Note: the PDK is modified. The flow below ran on IHP SG13G2 with a modified .lib file, in which the cells' delays, pin capacitances and power were randomly rescaled. The results are therefore not those of the original IHP SG13G2. The other PDK files (.lef, .gds, wire RC) are unchanged.

<file path="config.mk">
export PLATFORM = ihp-sg13g2
export DESIGN_NAME = group_burst_serializer
export DESIGN_NICKNAME = d
export VERILOG_FILES = /design/src/rtl/group_burst_serializer.sv
export SDC_FILE = /design/constraint.sdc
export NUM_CORES = 1
export LEC_CHECK = 0
export ABC_AREA = 1
export BUFFER_PORTS_ARGS = -buffer_cell sg13g2_buf_2
export CAP_MARGIN = 20
export CORE_ASPECT_RATIO = 0.8
export CORE_MARGIN = 20
export CORE_UTILIZATION = 57
export DETAILED_ROUTE_END_ITERATION = 8
export HOLD_SLACK_MARGIN = 0.08
export LIB_FILES = /design/modified/sg13g2_stdcell_typ_1p20V_25C.lib
export PLACE_DENSITY_LB_ADDON = 0.12
export SLEW_MARGIN = 10
export SYNTH_ARGS = -nofsm -noshare
export SYNTH_HDL_FRONTEND = slang
export SYNTH_SLANG_ARGS = --single-unit
</file>
<file path="constraint.sdc">
create_clock -name clk -period 1.9 [get_ports clk]
set_input_delay 0.475 -clock clk [delete_from_list [all_inputs] [get_ports clk]]
set_output_delay 0.475 -clock clk [all_outputs]
set_load 0.1 [all_outputs]
</file>
<file path="src/rtl/group_burst_serializer.sv">
// rtl/group_burst_serializer.sv - captures a GROUPS x GROUP_W word and streams a wrapped run of groups
//
// Purpose: accepts one wide word plus a start group, a burst length and a direction, then emits
//          len_m1+1 groups one per beat. The index steps up (dir=0) or down (dir=1) and wraps modulo GROUPS.
// Ports:
//   clk, rst_n                      rising-edge clock, asynchronous active-low reset
//   in_valid/in_ready               input handshake; in_ready is high only while idle
//   in_data, start_sel, len_m1, dir input word and burst descriptor, captured on accept
//   out_valid/out_ready             output handshake
//   out_data, out_idx, out_last     current group, its index, and the final-beat flag
module group_burst_serializer #(
    parameter int GROUP_W = 10,
    parameter int GROUPS  = 4,
    parameter int SEL_W   = $clog2(GROUPS)
) (
    input  logic                      clk,
    input  logic                      rst_n,
    input  logic                      in_valid,
    output logic                      in_ready,
    input  logic [GROUPS*GROUP_W-1:0] in_data,
    input  logic [SEL_W-1:0]          start_sel,
    input  logic [SEL_W-1:0]          len_m1,
    input  logic                      dir,
    output logic                      out_valid,
    input  logic                      out_ready,
    output logic [GROUP_W-1:0]        out_data,
    output logic [SEL_W-1:0]          out_idx,
    output logic                      out_last
);

    typedef enum logic {S_IDLE, S_SEND} state_t;

    localparam logic [SEL_W-1:0] LAST_IDX = SEL_W'(GROUPS - 1);

    state_t                    r_state;
    logic [GROUPS*GROUP_W-1:0] r_word;
    logic                      r_dir;
    logic [SEL_W-1:0]          r_rem;
    logic                      r_in_ready;
    logic                      r_out_valid;
    logic [GROUP_W-1:0]        r_out_data;
    logic [SEL_W-1:0]          r_out_idx;
    logic                      r_out_last;

    logic [SEL_W-1:0]          w_start;
    logic [SEL_W-1:0]          w_len;
    logic [SEL_W-1:0]          w_next_idx;
    logic [GROUP_W-1:0]        w_in_group;
    logic [GROUP_W-1:0]        w_next_group;
    logic                      w_accept;
    logic                      w_take;

    // Out-of-range descriptors only exist for non-power-of-two GROUPS:
    // the start index folds back into range, the length saturates to a full word.
    always_comb begin
        w_start = SEL_W'(int'(start_sel) % GROUPS);
        w_len   = (int'(len_m1) > GROUPS - 1) ? LAST_IDX : len_m1;
    end

    // Wrapping step of the current index in the captured direction.
    always_comb begin
        w_next_idx = '0;
        if (r_dir) begin
            w_next_idx = (r_out_idx == '0) ? LAST_IDX : r_out_idx - SEL_W'(1);
        end else begin
            w_next_idx = (r_out_idx == LAST_IDX) ? '0 : r_out_idx + SEL_W'(1);
        end
    end

    // The first beat comes straight from the incoming word so it appears one cycle after accept.
    assign w_in_group   = in_data[int'(w_start) * GROUP_W +: GROUP_W];
    assign w_next_group = r_word[int'(w_next_idx) * GROUP_W +: GROUP_W];

    assign w_accept = in_valid & r_in_ready;
    assign w_take   = r_out_valid & out_ready;

    always_ff @(posedge clk or negedge rst_n) begin
        if (!rst_n) begin
            r_state     <= S_IDLE;
            r_word      <= '0;
            r_dir       <= 1'b0;
            r_rem       <= '0;
            r_in_ready  <= 1'b0;
            r_out_valid <= 1'b0;
            r_out_data  <= '0;
            r_out_idx   <= '0;
            r_out_last  <= 1'b0;
        end else begin
            case (r_state)
                S_IDLE: begin
                    if (w_accept) begin
                        r_state     <= S_SEND;
                        r_word      <= in_data;
                        r_dir       <= dir;
                        r_rem       <= w_len;
                        r_in_ready  <= 1'b0;
                        r_out_valid <= 1'b1;
                        r_out_data  <= w_in_group;
                        r_out_idx   <= w_start;
                        r_out_last  <= (w_len == '0);
                    end else begin
                        // in_ready comes up on the first clock after reset release.
                        r_in_ready  <= 1'b1;
                    end
                end
                S_SEND: begin
                    if (w_take) begin
                        if (r_out_last) begin
                            // Data and index hold their last value; in_ready returns next cycle.
                            r_state     <= S_IDLE;
                            r_in_ready  <= 1'b1;
                            r_out_valid <= 1'b0;
                            r_out_last  <= 1'b0;
                        end else begin
                            r_rem       <= r_rem - SEL_W'(1);
                            r_out_idx   <= w_next_idx;
                            r_out_data  <= w_next_group;
                            r_out_last  <= (r_rem == SEL_W'(1));
                        end
                    end
                end
                default: begin
                    r_state     <= S_IDLE;
                    r_in_ready  <= 1'b0;
                    r_out_valid <= 1'b0;
                    r_out_last  <= 1'b0;
                end
            endcase
        end
    end

    assign in_ready  = r_in_ready;
    assign out_valid = r_out_valid;
    assign out_data  = r_out_data;
    assign out_idx   = r_out_idx;
    assign out_last  = r_out_last;

endmodule

</file>
<file path="ihp-sg13g2_excerpts/config.mk">
# Excerpt of ihp-sg13g2/config.mk
# A value set with ?= is a default, which the design's own settings replace.
export DONT_USE_CELLS += \
sg13g2_lgcp_1 \
sg13g2_sighold \
sg13g2_slgcp_1 \
sg13g2_dfrbp_2
export IO_PLACER_V ?= Metal2
export IO_PLACER_H ?= Metal3
export CORE_MARGIN ?= 17.5
export PLACE_DENSITY ?= 0.65
export MIN_ROUTING_LAYER    ?= Metal2
export MAX_ROUTING_LAYER    ?= Metal5
</file>
<file path="ihp-sg13g2_excerpts/tech.lef">
# Excerpt of ihp-sg13g2/lef/sg13g2_tech.lef
LAYER Metal2
  TYPE ROUTING ;
  DIRECTION VERTICAL ;
  PITCH 0.48 ;
  WIDTH 0.20 ;
END Metal2
LAYER Metal3
  TYPE ROUTING ;
  DIRECTION HORIZONTAL ;
  PITCH 0.42 ;
  WIDTH 0.20 ;
END Metal3
LAYER Metal4
  TYPE ROUTING ;
  DIRECTION VERTICAL ;
  PITCH 0.48 ;
  WIDTH 0.20 ;
END Metal4
LAYER Metal5
  TYPE ROUTING ;
  DIRECTION HORIZONTAL ;
  PITCH 0.42 ;
  WIDTH 0.20 ;
END Metal5
# Excerpt of ihp-sg13g2/lef/sg13g2_stdcell.lef
SITE CoreSite
  CLASS CORE ;
  SIZE 0.48 BY 3.78 ;
END CoreSite
</file>
<file path="ihp-sg13g2_excerpts/setRC.tcl">
# Excerpt of ihp-sg13g2/setRC.tcl
# Resistance in kohm and capacitance in pF, per um of wire. Final timing uses extracted values instead.
set_layer_rc -layer Metal2 -resistance 2.53519E-03 -capacitance 1.69121E-04
set_layer_rc -layer Metal3 -resistance 1.54329E-03 -capacitance 1.82832E-04
set_layer_rc -layer Metal4 -resistance 6.31424E-04 -capacitance 1.66454E-04
set_layer_rc -layer Metal5 -resistance 6.84051E-04 -capacitance 8.57431E-05
set_wire_rc -signal -resistance 2.07259E-03 -capacitance 1.73072E-04
set_wire_rc -clock -resistance 2.48603E-03 -capacitance 1.44812E-04
</file>
<file path="ihp-sg13g2_excerpts/modified/cells.lib">
/* Modified .lib (not the original IHP SG13G2 values) */
/* Excerpt of the modified library that the flow read. It holds, for a selection of cell families,
   the type with the most instances after synthesis of the first run. It also covers part of the
   worst setup path after synthesis of the first run. Some of that path's arcs have their delay
   table, with only the index points near the path's slews and loads. The other tables are samples,
   cut to their first index points. Other cells, attributes and tables are omitted. */
/* /design/modified/sg13g2_stdcell_typ_1p20V_25C.lib (modified) */
library (sg13g2_stdcell_typ_1p20V_25C) {
  delay_model : table_lookup;
  capacitive_load_unit (1,pf);
  leakage_power_unit : "1pW";
  time_unit : "1ns";
  voltage_unit : "1V";
  nom_voltage : 1.2;
  power_lut_template (POWER_7x7ds1) {
    variable_1 : input_transition_time;
    variable_2 : total_output_net_capacitance;
  }
  lu_table_template (TIMING_DELAY_7x7ds1) {
    variable_1 : input_net_transition;
    variable_2 : total_output_net_capacitance;
  }
  power_lut_template (passive_POWER_7x1ds1) {
    variable_1 : input_transition_time;
  }
  cell (sg13g2_a21oi_1) {
    area : 9.072;
    cell_leakage_power : 186.598;
    pin (Y) {
      direction : "output";
      function : "!((A1*A2)+B1)";
      max_capacitance : 0.3;
      timing () {
        related_pin : "A1";
        timing_sense : negative_unate;
        timing_type : combinational;
        cell_rise (TIMING_DELAY_7x7ds1) {
          index_1 ("0.0186, 0.0966, 0.174");
          index_2 ("0.001, 0.0234");
          values ( \
            "0.068958, 0.262693", \
            "0.106792, 0.310408", \
            "0.127503, 0.350524" \
          );
        }
      }
    }
    pin (A1) {
      direction : "input";
      capacitance : 0.00379754;
      rise_capacitance : 0.00376226;
      fall_capacitance : 0.00383282;
    }
    pin (A2) {
      direction : "input";
      capacitance : 0.00384236;
      rise_capacitance : 0.00390073;
      fall_capacitance : 0.00378398;
    }
    pin (B1) {
      direction : "input";
      capacitance : 0.00362665;
      rise_capacitance : 0.00371549;
      fall_capacitance : 0.00353782;
    }
  }
  cell (sg13g2_buf_1) {
    area : 7.2576;
    cell_leakage_power : 143.412;
    pin (X) {
      direction : "output";
      function : "A";
      max_capacitance : 0.3;
    }
    pin (A) {
      direction : "input";
      capacitance : 0.00226339;
      rise_capacitance : 0.00229273;
      fall_capacitance : 0.00223405;
    }
  }
  cell (sg13g2_buf_8) {
    area : 23.5872;
    pin (X) {
      direction : "output";
      function : "A";
      max_capacitance : 2.4;
      timing () {
        related_pin : "A";
        timing_sense : positive_unate;
        timing_type : combinational;
        cell_rise (TIMING_DELAY_7x7ds1) {
          index_1 ("0.0186, 0.0966");
          index_2 ("0.001, 0.1872");
          values ( \
            "0.0743076, 0.171186", \
            "0.124592, 0.223034" \
          );
        }
      }
    }
    pin (A) {
      direction : "input";
      capacitance : 0.00856578;
      rise_capacitance : 0.00870885;
      fall_capacitance : 0.00842272;
    }
  }
  cell (sg13g2_dfrbpq_1) {
    area : 48.9888;
    cell_leakage_power : 903.613;
    pin (Q) {
      direction : "output";
      function : "IQ";
      max_capacitance : 0.3;
      timing () {
        related_pin : "CLK";
        timing_sense : non_unate;
        timing_type : rising_edge;
        cell_rise (TIMING_DELAY_7x7ds1) {
          index_1 ("0.0186, 0.0966");
          index_2 ("0.039, 0.0648, 0.108, 0.18");
          values ( \
            "0.386713, 0.491643, 0.666175, 0.956973", \
            "0.442576, 0.546983, 0.72163, 1.01261" \
          );
        }
      }
    }
    pin (CLK) {
      direction : "input";
      capacitance : 0.00407143;
      rise_capacitance : 0.00436494;
      fall_capacitance : 0.00372899;
      internal_power () {
        rise_power (passive_POWER_7x1ds1) {
          index_1 ("0.0186, 0.0966");
          values ( \
            "0.00883744, 0.0085284" \
          );
        }
      }
    }
    pin (D) {
      direction : "input";
      capacitance : 0.00208684;
      rise_capacitance : 0.00207201;
      fall_capacitance : 0.00210169;
    }
    pin (RESET_B) {
      direction : "input";
      capacitance : 0.00747739;
      rise_capacitance : 0.00749199;
      fall_capacitance : 0.00746522;
    }
    ff (IQ,IQN) {
      clear : "RESET_B'";
      clocked_on : "CLK";
      next_state : "D";
    }
  }
  cell (sg13g2_inv_1) {
    area : 5.4432;
    cell_leakage_power : 166.958;
    pin (Y) {
      direction : "output";
      function : "!(A)";
      max_capacitance : 0.3;
      timing () {
        related_pin : "A";
        timing_sense : negative_unate;
        timing_type : combinational;
        cell_fall (TIMING_DELAY_7x7ds1) {
          index_1 ("0.3294, 0.6408");
          index_2 ("0.001, 0.0234");
          values ( \
            "0.106187, 0.336714", \
            "0.13706, 0.461633" \
          );
        }
      }
    }
    pin (A) {
      direction : "input";
      capacitance : 0.00295347;
      rise_capacitance : 0.00300678;
      fall_capacitance : 0.00290018;
    }
  }
  cell (sg13g2_mux2_1) {
    area : 18.144;
    cell_leakage_power : 541.946;
    pin (X) {
      direction : "output";
      function : "(!S*A0)+(S*A1)";
      max_capacitance : 0.3;
      timing () {
        related_pin : "A0";
        timing_sense : positive_unate;
        timing_type : combinational;
        cell_rise (TIMING_DELAY_7x7ds1) {
          index_1 ("0.0186, 0.0966");
          index_2 ("0.001, 0.0234");
          values ( \
            "0.0793178, 0.150218", \
            "0.114972, 0.186207" \
          );
        }
      }
    }
    pin (A0) {
      direction : "input";
      capacitance : 0.0030308;
      rise_capacitance : 0.00307708;
      fall_capacitance : 0.00298451;
    }
    pin (A1) {
      direction : "input";
      capacitance : 0.00314422;
      rise_capacitance : 0.00319032;
      fall_capacitance : 0.00309813;
    }
    pin (S) {
      direction : "input";
      capacitance : 0.00550484;
      rise_capacitance : 0.00555528;
      fall_capacitance : 0.00545439;
    }
  }
  cell (sg13g2_nand2_1) {
    area : 7.2576;
    cell_leakage_power : 231.55;
    pin (Y) {
      direction : "output";
      function : "!(A*B)";
      max_capacitance : 0.3;
      timing () {
        related_pin : "B";
        timing_sense : negative_unate;
        timing_type : combinational;
        cell_fall (TIMING_DELAY_7x7ds1) {
          index_1 ("0.0186, 0.0966, 0.174");
          index_2 ("0.001, 0.0234");
          values ( \
            "0.0473322, 0.173036", \
            "0.0805874, 0.222831", \
            "0.0998611, 0.265085" \
          );
        }
      }
      internal_power () {
        related_pin : "B";
        rise_power (POWER_7x7ds1) {
          index_1 ("0.0186, 0.0966, 0.174");
          index_2 ("0.001, 0.0234, 0.039");
          values ( \
            "0.00245523, 0.00264093, 0.00260987", \
            "0.00226322, 0.00246959, 0.00247613", \
            "0.00240965, 0.00239197, 0.00243868" \
          );
        }
      }
    }
    pin (A) {
      direction : "input";
      capacitance : 0.0043289;
      rise_capacitance : 0.00439146;
      fall_capacitance : 0.00426633;
    }
    pin (B) {
      direction : "input";
      capacitance : 0.00446718;
      rise_capacitance : 0.00464405;
      fall_capacitance : 0.0042903;
    }
  }
  cell (sg13g2_nor2_1) {
    area : 7.2576;
    cell_leakage_power : 205.65;
    pin (Y) {
      direction : "output";
      function : "!(A+B)";
      max_capacitance : 0.3;
      internal_power () {
        related_pin : "B";
        rise_power (POWER_7x7ds1) {
          index_1 ("0.0186, 0.0966, 0.174");
          index_2 ("0.001, 0.0234, 0.039");
          values ( \
            "0.00201821, 0.00239569, 0.00239796", \
            "0.00194284, 0.00216684, 0.00219893", \
            "0.00208206, 0.00214686, 0.00216406" \
          );
        }
      }
    }
    pin (A) {
      direction : "input";
      capacitance : 0.00346638;
      rise_capacitance : 0.00343389;
      fall_capacitance : 0.00349887;
    }
    pin (B) {
      direction : "input";
      capacitance : 0.00332773;
      rise_capacitance : 0.00341176;
      fall_capacitance : 0.00324369;
    }
  }
  cell (sg13g2_nor2b_2) {
    area : 12.7008;
    pin (Y) {
      direction : "output";
      function : "!(A+!B_N)";
      max_capacitance : 0.6;
      timing () {
        related_pin : "B_N";
        timing_sense : positive_unate;
        timing_type : combinational;
        cell_rise (TIMING_DELAY_7x7ds1) {
          index_1 ("0.174, 0.3294");
          index_2 ("0.001, 0.0468");
          values ( \
            "0.177288, 0.347708", \
            "0.22362, 0.396039" \
          );
        }
      }
    }
    pin (A) {
      direction : "input";
      capacitance : 0.00646568;
      rise_capacitance : 0.0066439;
      fall_capacitance : 0.00628748;
    }
    pin (B_N) {
      direction : "input";
      capacitance : 0.00305574;
      rise_capacitance : 0.00310652;
      fall_capacitance : 0.00300495;
    }
  }
  cell (sg13g2_o21ai_1) {
    area : 9.072;
    cell_leakage_power : 353.326;
    pin (Y) {
      direction : "output";
      function : "!((A1+A2)*B1)";
      max_capacitance : 0.3;
      timing () {
        related_pin : "A1";
        timing_sense : negative_unate;
        timing_type : combinational;
        cell_rise (TIMING_DELAY_7x7ds1) {
          index_1 ("0.174, 0.3294");
          index_2 ("0.001, 0.0234");
          values ( \
            "0.168548, 0.419972", \
            "0.207466, 0.495091" \
          );
        }
      }
    }
    pin (A1) {
      direction : "input";
      capacitance : 0.00367499;
      rise_capacitance : 0.00377596;
      fall_capacitance : 0.00357402;
    }
    pin (A2) {
      direction : "input";
      capacitance : 0.00364125;
      rise_capacitance : 0.00384502;
      fall_capacitance : 0.00343749;
    }
    pin (B1) {
      direction : "input";
      capacitance : 0.0034985;
      rise_capacitance : 0.00359659;
      fall_capacitance : 0.00340041;
    }
  }
  cell (sg13g2_xnor2_1) {
    area : 14.5152;
    cell_leakage_power : 260.988;
    pin (Y) {
      direction : "output";
      function : "!(A^B)";
      max_capacitance : 0.3;
      timing () {
        related_pin : "A";
        timing_sense : non_unate;
        timing_type : combinational;
        cell_rise (TIMING_DELAY_7x7ds1) {
          index_1 ("0.0186, 0.0966");
          index_2 ("0.001, 0.0234");
          values ( \
            "0.100633, 0.344868", \
            "0.151585, 0.404379" \
          );
        }
      }
    }
    pin (A) {
      direction : "input";
      capacitance : 0.00567801;
      rise_capacitance : 0.00571153;
      fall_capacitance : 0.00564449;
    }
    pin (B) {
      direction : "input";
      capacitance : 0.00513919;
      rise_capacitance : 0.00516071;
      fall_capacitance : 0.00511768;
    }
  }
}
</file>
Results with the modified .lib:
-- Use of the excerpt's cells after synthesis of the first run
- instances and area (cell type ; number ; area (um^2)):
    nand2_1 ; 82 ; 595.1
    nor2_1 ; 65 ; 471.7
    dfrbpq_1 ; 59 ; 2890.3
    inv_1 ; 56 ; 304.8
    o21ai_1 ; 33 ; 299.4
    buf_1 ; 18 ; 130.6
    a21oi_1 ; 12 ; 108.9
    mux2_1 ; 8 ; 145.2
    buf_8 ; 3 ; 70.8
    xnor2_1 ; 1 ; 14.5
    nor2b_2 ; 1 ; 12.7
    types not in the excerpt (9) ; 118 ; 1119.5
    total ; 456 ; 6163.5

-- Worst setup path after synthesis of the first run, arc by arc
No wires, ideal clock.
- path type: reg2reg
- launch clock arrival: 0.0000 ns
- arcs (cell type ; timing arc ; edges ; input transition (ns) ; fanout ; output load (pF) ; arc delay (ns)):
    dfrbpq_1 ; CLK to Q ; rise to rise ; 0.0000 ; 3 ; 0.1064 ; 0.6466
    inv_1 ; A to Y ; rise to fall ; 0.6366 ; 2 ; 0.0070 ; 0.2237
    o21ai_1 ; A1 to Y ; fall to rise ; 0.1896 ; 3 ; 0.0101 ; 0.2762
    nor2b_2 ; B_N to Y ; rise to rise ; 0.2191 ; 1 ; 0.0087 ; 0.2195
    buf_8 ; A to X ; rise to rise ; 0.0842 ; 9 ; 0.0361 ; 0.1351
    buf_8 ; A to X ; rise to rise ; 0.0454 ; 10 ; 0.0310 ; 0.1072
    nor2b_1 ; B_N to Y ; rise to rise ; 0.0399 ; 1 ; 0.0046 ; 0.1280
    nand2_1 ; B to Y ; rise to fall ; 0.0836 ; 1 ; 0.0043 ; 0.0954
    nand2_1 ; A to Y ; fall to rise ; 0.0662 ; 1 ; 0.0021 ; 0.0529
- data arrival time: 1.8848 ns
- required time: 1.7221 ns
- path slack: -0.1627 ns

Results with the modified .lib:
==> summary.md, run 1 <==
| Metric | Value |
|---|---|
| Status | complete, but fails checks |
| Violated checks | fanout limit |
| Crit path launch type | flip-flop |
| Gpl congestion | 0.504 |
| Core region area | 10100 µm² |
| Hold Fails Final Rpt | 0 |
| Detailed placement HPWL | 10600 µm |
| Total gr overflow | 0 |
| Skew-Pair Late Insertion Delay | 0.47 ns |
| Crit-path max FO | 7 |
| Post-Synthesis Net Count | 505 |
| Setup repair after global routing missed its margin | false |
| Ranking of synthesized cells by area | sg13g2_dfrbpq_1 (47%), sg13g2_nand2_1 (9.7%), sg13g2_nor2_1 (7.7%), sg13g2_nor2b_1 (7.1%), sg13g2_nor3_1 (6.0%) |
| Vias post-DR | 3258 |
| Final count of negative-setup-slack endpoints | 0 |
| First-pass GRT wire length | 20900 µm |
| Hold path startpoint | in_data[24] |
| Number of post-CTS setup repair buffers | 0 |
| Number of max-fanout violations in the final report | 1 |
| Worst hold path depth | 2 |
| Main synth FF type | sg13g2_dfrbpq_1 |
| Worst hold slack | 0.250 ns |
| DRC violations left | 0 |
| TAP cells | 0 |
| Tot GR Track Use | 0.0904 |
| Via count normalized by instance count | 5.51 |
| I/O pin count | 64 |
| Average cell area after synthesis | 13.5 µm² |
| Number of input and output port buffers inserted | 63 |
| Most common cell after layout, fill and taps aside | sg13g2_nand2_1 |
| Max-slew headroom at the worst pin | 0.838 |
| Clock network fraction of total power | 0.242 |
| Area of the mapped netlist | 6160 µm² |
| Cell at the root of the clock tree | sg13g2_buf_4 |
| Most area-hungry cell type in the Yosys netlist | sg13g2_dfrbpq_1 |
| DIE AREA | 20800 µm² |
| Maximum number of pins on one net before global-route repair | 17 |
| Layout-stage area growth over the synthesis result | 24.3% |
| Number of H-tree levels | 4 |
| Bufs on Longest Clock Path | 2 |
| Hold crit path type | input port to flip-flop |
| Path depth of the worst reg2reg path | 8 |
| # rows | 23 |
| Share of total power consumed by net switching | 0.353 |
| Yosys cell types | 20 |
| Final Slew Violations | 0 |
| Transition at the pin with the smallest max-transition slack | 0.407 ns |
| Hold buffers post-CTS | 0 |
| Worst setup path startpoint | r_dir |
| Combinational share of power | 0.409 |
| Number of synthesis warnings | 1 |
| Sum of negative setup slack | 0 ns |
| Horizontal extent of the die | 156 µm |
| Post-Route Skew | 0.00881 ns |
| Share of the yosys chip area belonging to registers | 0.469 |
| Origin of the critical flop-to-flop path | r_dir |
| Total leakage power | 0.332 µW |
| Clk slew on worst S/H paths | 0.05 ns |
| Kind of end point of the critical path | flip-flop |
| Initial standard-cell utilization of the core | 0.613 |
| CTS tree | done |
| RR Endpoint | out_idx[1] |
| Max-cap check violation count | 0 |
| Synth Register Bits | 59 |
| NetSw | 2210 µW |
| Cells after Synth | 456 |
| Number of iterations in the first detailed-routing pass | 4 |
| Register share of total power | 0.349 |
| Average routed wire per standard cell | 22.5 µm |
| Total clock sinks | 59 |
| Number of diodes | 0 |
| Height of the die | 133 µm |
| Critical Path Sink | out_idx[1] |
| Cts repair resizes | 0 |
| Data arrival time of the critical path | 2.05 ns |
| Area share of the largest cell type after synthesis | 0.469 |
| Pwr dens | 820 nW/µm² |
| Clock buffers created by TritonCTS | 17 |
| Violation count after the first detailed-routing iteration | 232 |
| Kind of critical path | flip-flop to flip-flop |
| Internal power contribution | 4070 µW |
| Data required time at the worst endpoint | 2.20 ns |
| Antenna violations before repair | 0 |
| Post-detailed-routing wire length | 13300 µm |
| Number of routed nets with antenna violations | 0 |
| Peak ir drop on the vdd network | 14900 µV |
| Max Fclk | 570 MHz |
| Top library cells by usage in the layout, fill and taps aside | sg13g2_nand2_1 (82), sg13g2_buf_2 (78), sg13g2_nor2_1 (65) |
| Vias in the first global route | 3251 |
| Period utilisation layout | 0.924 |
| Final #Nets | 627 |
| Register-to-Register Setup Slack | 0.14 ns |
| Shortest period the worst path allows | 1.76 ns |
| Share of post-route cells with drive strength above 1 | 0.193 |
worst min path at each step:
stage,endpoint,slack (ns)
4_1_cts,r_word[24],0.23
5_1_grt,r_word[24],0.22
3_5_place_dp,r_word[26],0.42
2_1_floorplan,r_word[20],0.40
3_3_place_gp,r_word[26],0.42
6_report,r_word[24],0.25
flip-flops by register name, indices dropped and copies added (netlist names):
signal and flops:
r_rem 2, r_dir 1, in_ready 1, r_state 1, out_last 1, out_data 10
out_valid 1, out_idx 2, r_word 40
worst max-delay path, stage by stage (launching register included):
cell,delay [ns]
sg13g2_dfrbpq_1,0.28
sg13g2_inv_1,0.09
sg13g2_nor2b_1,0.08
sg13g2_nor2_1,0.32
sg13g2_buf_1,0.30
sg13g2_xnor2_1,0.24
sg13g2_nor2_1,0.11
sg13g2_nor2_1,0.11
sg13g2_nor2_1,0.06
cell usage after synthesis, drive strengths merged (8+ instances only):
master,number
nor2,66
mux2,8
a21oi,12
buf,27
inv,56
dfrbpq,59
nor2b,49
nand2b,10
nand3b,10
nor3,41
o21ai,33
nand2,82
power by group through the flow:
stage	clock network [µW]	registers [µW]	logic, µW
after floorplan	0	2660	1430
after global placement	0	2210	2500
after detailed placement	0	2220	2550
after CTS	1530	2190	2570
after global routing	1590	2230	2780
final	1520	2190	2570
area by class of cell:
class	count	area (µm²)
clock buffers	32	537
multi-input cells	314	2710
fillers	457	2400
flip-flops and latches	59	2900
repair buffers	130	1210
inverters	56	305
through the flow:
step | power [µW] | instances | setup slack, ns | area [µm²] | utilization
2_1_floorplan | 4090 | 456 | 0.0180 | 6170 | -
3_3_place_gp | 4700 | 559 | 0.133 | 7120 | 0.708
3_5_place_dp | 4770 | 559 | 0.0645 | 7120 | 0.708
4_1_cts | 6300 | 591 | 0.146 | 7650 | 0.761
5_1_grt | 6600 | 591 | 0.0153 | 7660 | 0.762
6_report | 6280 | 591 | 0.144 | 7660 | 0.762
cells by family after synthesis:
| kind of cell | synth area share |
|---|---|
| mux | 0.0236 |
| buf+inv | 0.0918 |
| flops | 0.469 |
| xor+xnor | 0.00471 |
| simple gates | 0.345 |
| compound gates | 0.0662 |
per-layer routing:
layer	wire length, µm	vias up	track usage	part of all wire
Metal1	-	1720	-	-
Metal2	7230	1465	0.232	0.54
Metal3	5670	73	0.139	0.43
Metal4	375	0	0.00155	0.028
Metal5	0	-	0	0
(Power assumes the default switching activity.)
==> inputs of run 2 (changes only) <==
--- a/config.mk
+++ b/config.mk
@@ -10,12 +10,12 @@
 export CAP_MARGIN = 20
 export CORE_ASPECT_RATIO = 0.8
 export CORE_MARGIN = 20
-export CORE_UTILIZATION = 57
+export CORE_UTILIZATION = 51
 export DETAILED_ROUTE_END_ITERATION = 8
 export HOLD_SLACK_MARGIN = 0.08
 export LIB_FILES = /design/modified/sg13g2_stdcell_typ_1p20V_25C.lib
 export PLACE_DENSITY_LB_ADDON = 0.12
-export SLEW_MARGIN = 10
+export SLEW_MARGIN = 0
 export SYNTH_ARGS = -nofsm -noshare
 export SYNTH_HDL_FRONTEND = slang
 export SYNTH_SLANG_ARGS = --single-unit
==> constraint.sdc (replaced) <==
create_clock -name clk -period 1.6 [get_ports clk]
set_input_delay 0.4 -clock clk [delete_from_list [all_inputs] [get_ports clk]]
set_output_delay 0.4 -clock clk [all_outputs]
set_load 0.1 [all_outputs]
Results with the modified .lib:
==> run 2 against run 1 <==
Against the previous run:
- the flow still finishes with violations (fanout limit)
- core utilization down 6.8 points
- clock power up 19%
- design area rose by 4.8%
- combinational power up 33%
- via count is 1.4% higher
- routed wire length up 6.3%
- hold slack got worse by 0.080 ns
- critical path depth shrank 1
- clock skew down 0.0012 ns
- maximum frequency is 12% higher
==> summary.md, run 2 (synthesized netlist as in run 1, its figures left out) <==
| Metric | Value |
|---|---|
| Max-slew headroom at the worst pin | 0.884 (was 0.838) |
| Clock buffers created by TritonCTS | 17 (unchanged) |
| Placed cell areas | 7350 µm² (was 7120 µm²) |
| Total clock sinks | 59 (unchanged) |
| Crit-path max FO | 7 (unchanged) |
| Count of buffer and inverter cells on the critical path | 2 (unchanged) |
| Crit path launch type | flip-flop (unchanged) |
| Global-route Metal4 utilization | 0.00220 (was 0.00155) |
| TAP cells | 0 (unchanged) |
| Skew-Pair Late Insertion Delay | 0.47 ns (about the same) |
| Number of iterations in the first detailed-routing pass | 4 (unchanged) |
| Worst hold slack | 0.169 ns (was 0.250 ns) |
| Period utilisation layout | 0.979 (was 0.924) |
| Status | complete, but fails checks (unchanged) |
| Max reg flops | 40 (unchanged) |
| Number of H-tree levels | 4 (unchanged) |
| Max Fclk | 639 MHz (was 570 MHz) |
| Post-Route Skew | 0.00759 ns (was 0.00881 ns) |
| Cell at the root of the clock tree | sg13g2_buf_4 (unchanged) |
| Data required time at the worst endpoint | 1.90 ns (was 2.20 ns) |
| Number of routed nets with antenna violations | 0 (unchanged) |
| Transition at the pin with the smallest max-transition slack | 0.292 ns (was 0.407 ns) |
| Setup repair after global routing missed its margin | true (was false) |
| Height of the die | 138 µm (was 133 µm) |
| Kind of critical path | flip-flop to flip-flop (unchanged) |
| Largest register by flop count | r_word (unchanged) |
| Worst-path cell chain | inv_2 -> o21ai_1 -> nor2b_2 -> buf_8 -> nor2b_2 -> nand2_1 -> nand2_1 (was inv_1 -> nor2b_1 -> nor2_1 -> buf_1 -> xnor2_1 -> nor2_1 -> nor2_1 -> nor2_1) |
| Average routed wire per standard cell | 23.7 µm (was 22.5 µm) |
| Hold path startpoint | in_data[24] (unchanged) |
| Pwr dens | 976 nW/µm² (was 820 nW/µm²) |
| Horizontal extent of the die | 163 µm (was 156 µm) |
| Kind of end point of the critical path | flip-flop (unchanged) |
| Clk slew on worst S/H paths | 0.05 ns (about the same) |
| Violated checks | fanout limit (unchanged) |
| Peak ir drop on the vdd network | 13300 µV (was 14900 µV) |
| Top library cells by usage in the layout, fill and taps aside | sg13g2_nand2_1 (79), sg13g2_buf_2 (78), sg13g2_nor2_1 (61) (was sg13g2_nand2_1 (82), sg13g2_buf_2 (78), sg13g2_nor2_1 (65)) |
| Initial standard-cell utilization of the core | 0.533 (was 0.613) |
| Final Slew Violations | 0 (unchanged) |
| Total gr overflow | 0 (unchanged) |
| Storage cell area | 2900 µm² (about the same) |
| Origin of the critical flop-to-flop path | out_valid (was r_dir) |
| Final #Nets | 631 (was 627) |
| Share of post-route cells with drive strength above 1 | 0.264 (was 0.193) |
| Total leakage power | 0.438 µW (was 0.332 µW) |
| Number of max-fanout violations in the final report | 1 (unchanged) |
| DIE AREA | 22500 µm² (was 20800 µm²) |
| CTS tree | done (unchanged) |
| First-pass GRT wire length | 22000 µm (was 20900 µm) |
| Max-cap check violation count | 0 (unchanged) |
| Post-route cell area | 8030 µm² (was 7660 µm²) |
| Critical Path Max Stage Delay | 0.31 ns (was 0.32 ns) |
| Gpl congestion | 0.513 (was 0.504) |
| GR Metal3 Demand/Resource | 0.133 (was 0.139) |
| Count of filler cells inserted in the layout | 590 (was 457) |
| Detailed placement HPWL | 11300 µm (was 10600 µm) |
| Post-detailed-routing wire length | 14100 µm (was 13300 µm) |
| Number of diodes | 0 (unchanged) |
| Maximum number of pins on one net before global-route repair | 17 (unchanged) |
| Vias post-DR | 3305 (was 3258) |
| Shortest period the worst path allows | 1.57 ns (was 1.76 ns) |
| Multi-input logic area | 2760 µm² (was 2710 µm²) |
| Number of input and output port buffers inserted | 63 (unchanged) |
| Final count of negative-setup-slack endpoints | 0 (unchanged) |
| Critical-path cell with the highest stage delay | sg13g2_nor2b_2 (was sg13g2_nor2_1) |
| Vias in the first global route | 3378 (was 3251) |
| Worst setup path startpoint | out_valid (was r_dir) |
| Most Crowded Layer GR | Metal2 (unchanged) |
| Violation count after the first detailed-routing iteration | 166 (was 232) |
| Crit path max-delay family | simple AND/OR/NAND/NOR gates (unchanged) |
| Core region area | 11600 µm² (was 10100 µm²) |
| # rows | 25 (was 23) |
| Most common cell after layout, fill and taps aside | sg13g2_nand2_1 (unchanged) |
| Overall power | 7840 µW (was 6280 µW) |
| Antenna violations before repair | 0 (unchanged) |
| Hold Fails Final Rpt | 0 (unchanged) |
| Hold crit path type | input port to flip-flop (unchanged) |
| Fraction of Metal2 tracks used by global routing | 0.225 (was 0.232) |
| DRC violations left | 0 (unchanged) |
| Final worst-path setup slack | 0.0341 ns (was 0.144 ns) |
| I/O pin count | 64 (unchanged) |
| Via count normalized by instance count | 5.55 (was 5.51) |
| Data arrival time of the critical path | 1.86 ns (was 2.05 ns) |
| Layout-stage area growth over the synthesis result | 30.2% (was 24.3%) |
| Worst setup timing slack at the placement stage | -0.163 ns (was 0.0645 ns) |
| Bufs on Longest Clock Path | 2 (unchanged) |
| Tot GR Track Use | 0.0876 (was 0.0904) |
==> run 2: path summary, 6_finish.rpt <==
check,endpoint,slack [ns],depth (start not counted)
setup reg to reg,out_data[7],0.03,7
hold / removal,r_word[24],0.17,2
max in group asynchronous,r_word[21],0.92,3
min in group asynchronous,r_state,0.40,2
hold reg to reg,r_word[21],0.44,1
setup / recovery,out_data[7],0.03,7
==> run 2: report_power, final <==
part           internal [µW]  switching [µW]  total (µW)
registers               2400             217        2620
clock network           1260             551        1810
logic                   1440            1970        3410
==> run 2: layer usage <==
metal,part of all wire,vias up,wire length (µm)
Metal4,0.039,2,552
Metal2,0.53,1496,7470
Metal1,-,1733,-
Metal3,0.43,74,6040
Metal5,0.0029,-,41
==> run 2: area by class of cell <==
| class | count | area share |
|---|---|---|
| Sequential cell | 59 | 0.362 |
| Multi-Input combinational cell | 314 | 0.344 |
| Timing Repair Buffer | 134 | 0.189 |
| Clock buffer | 32 | 0.0669 |
| Inverter | 56 | 0.0393 |
==> run 2: worst register-to-register path, stage delays in order (launching register included) <==
cell and delay (ns):
sg13g2_dfrbpq_2 0.30, sg13g2_inv_2 0.07, sg13g2_o21ai_1 0.19, sg13g2_nor2b_2 0.31, sg13g2_buf_8 0.19, sg13g2_nor2b_2 0.14
sg13g2_nand2_1 0.12, sg13g2_nand2_1 0.07
==> run 2: what timing repair did <==
| item | CTS | global route |
|---|---|---|
| hold buffers | 0 | 0 |
| setup buffers | 0 | 5 |
| pin swaps | 0 | 4 |
| gates resized for setup | 3 | 28 |
| setup endpoints to repair | 13 | 15 |
==> run 2: per-stage QoR <==
step                      cells   util  TNS (ns)
after floorplan             456      -    -0.774
after global placement      558  0.635     -1.30
after detailed placement    558  0.635     -1.75
after CTS                   590  0.683  -0.00318
after global routing        595  0.694    -0.499
final                       595  0.694         0
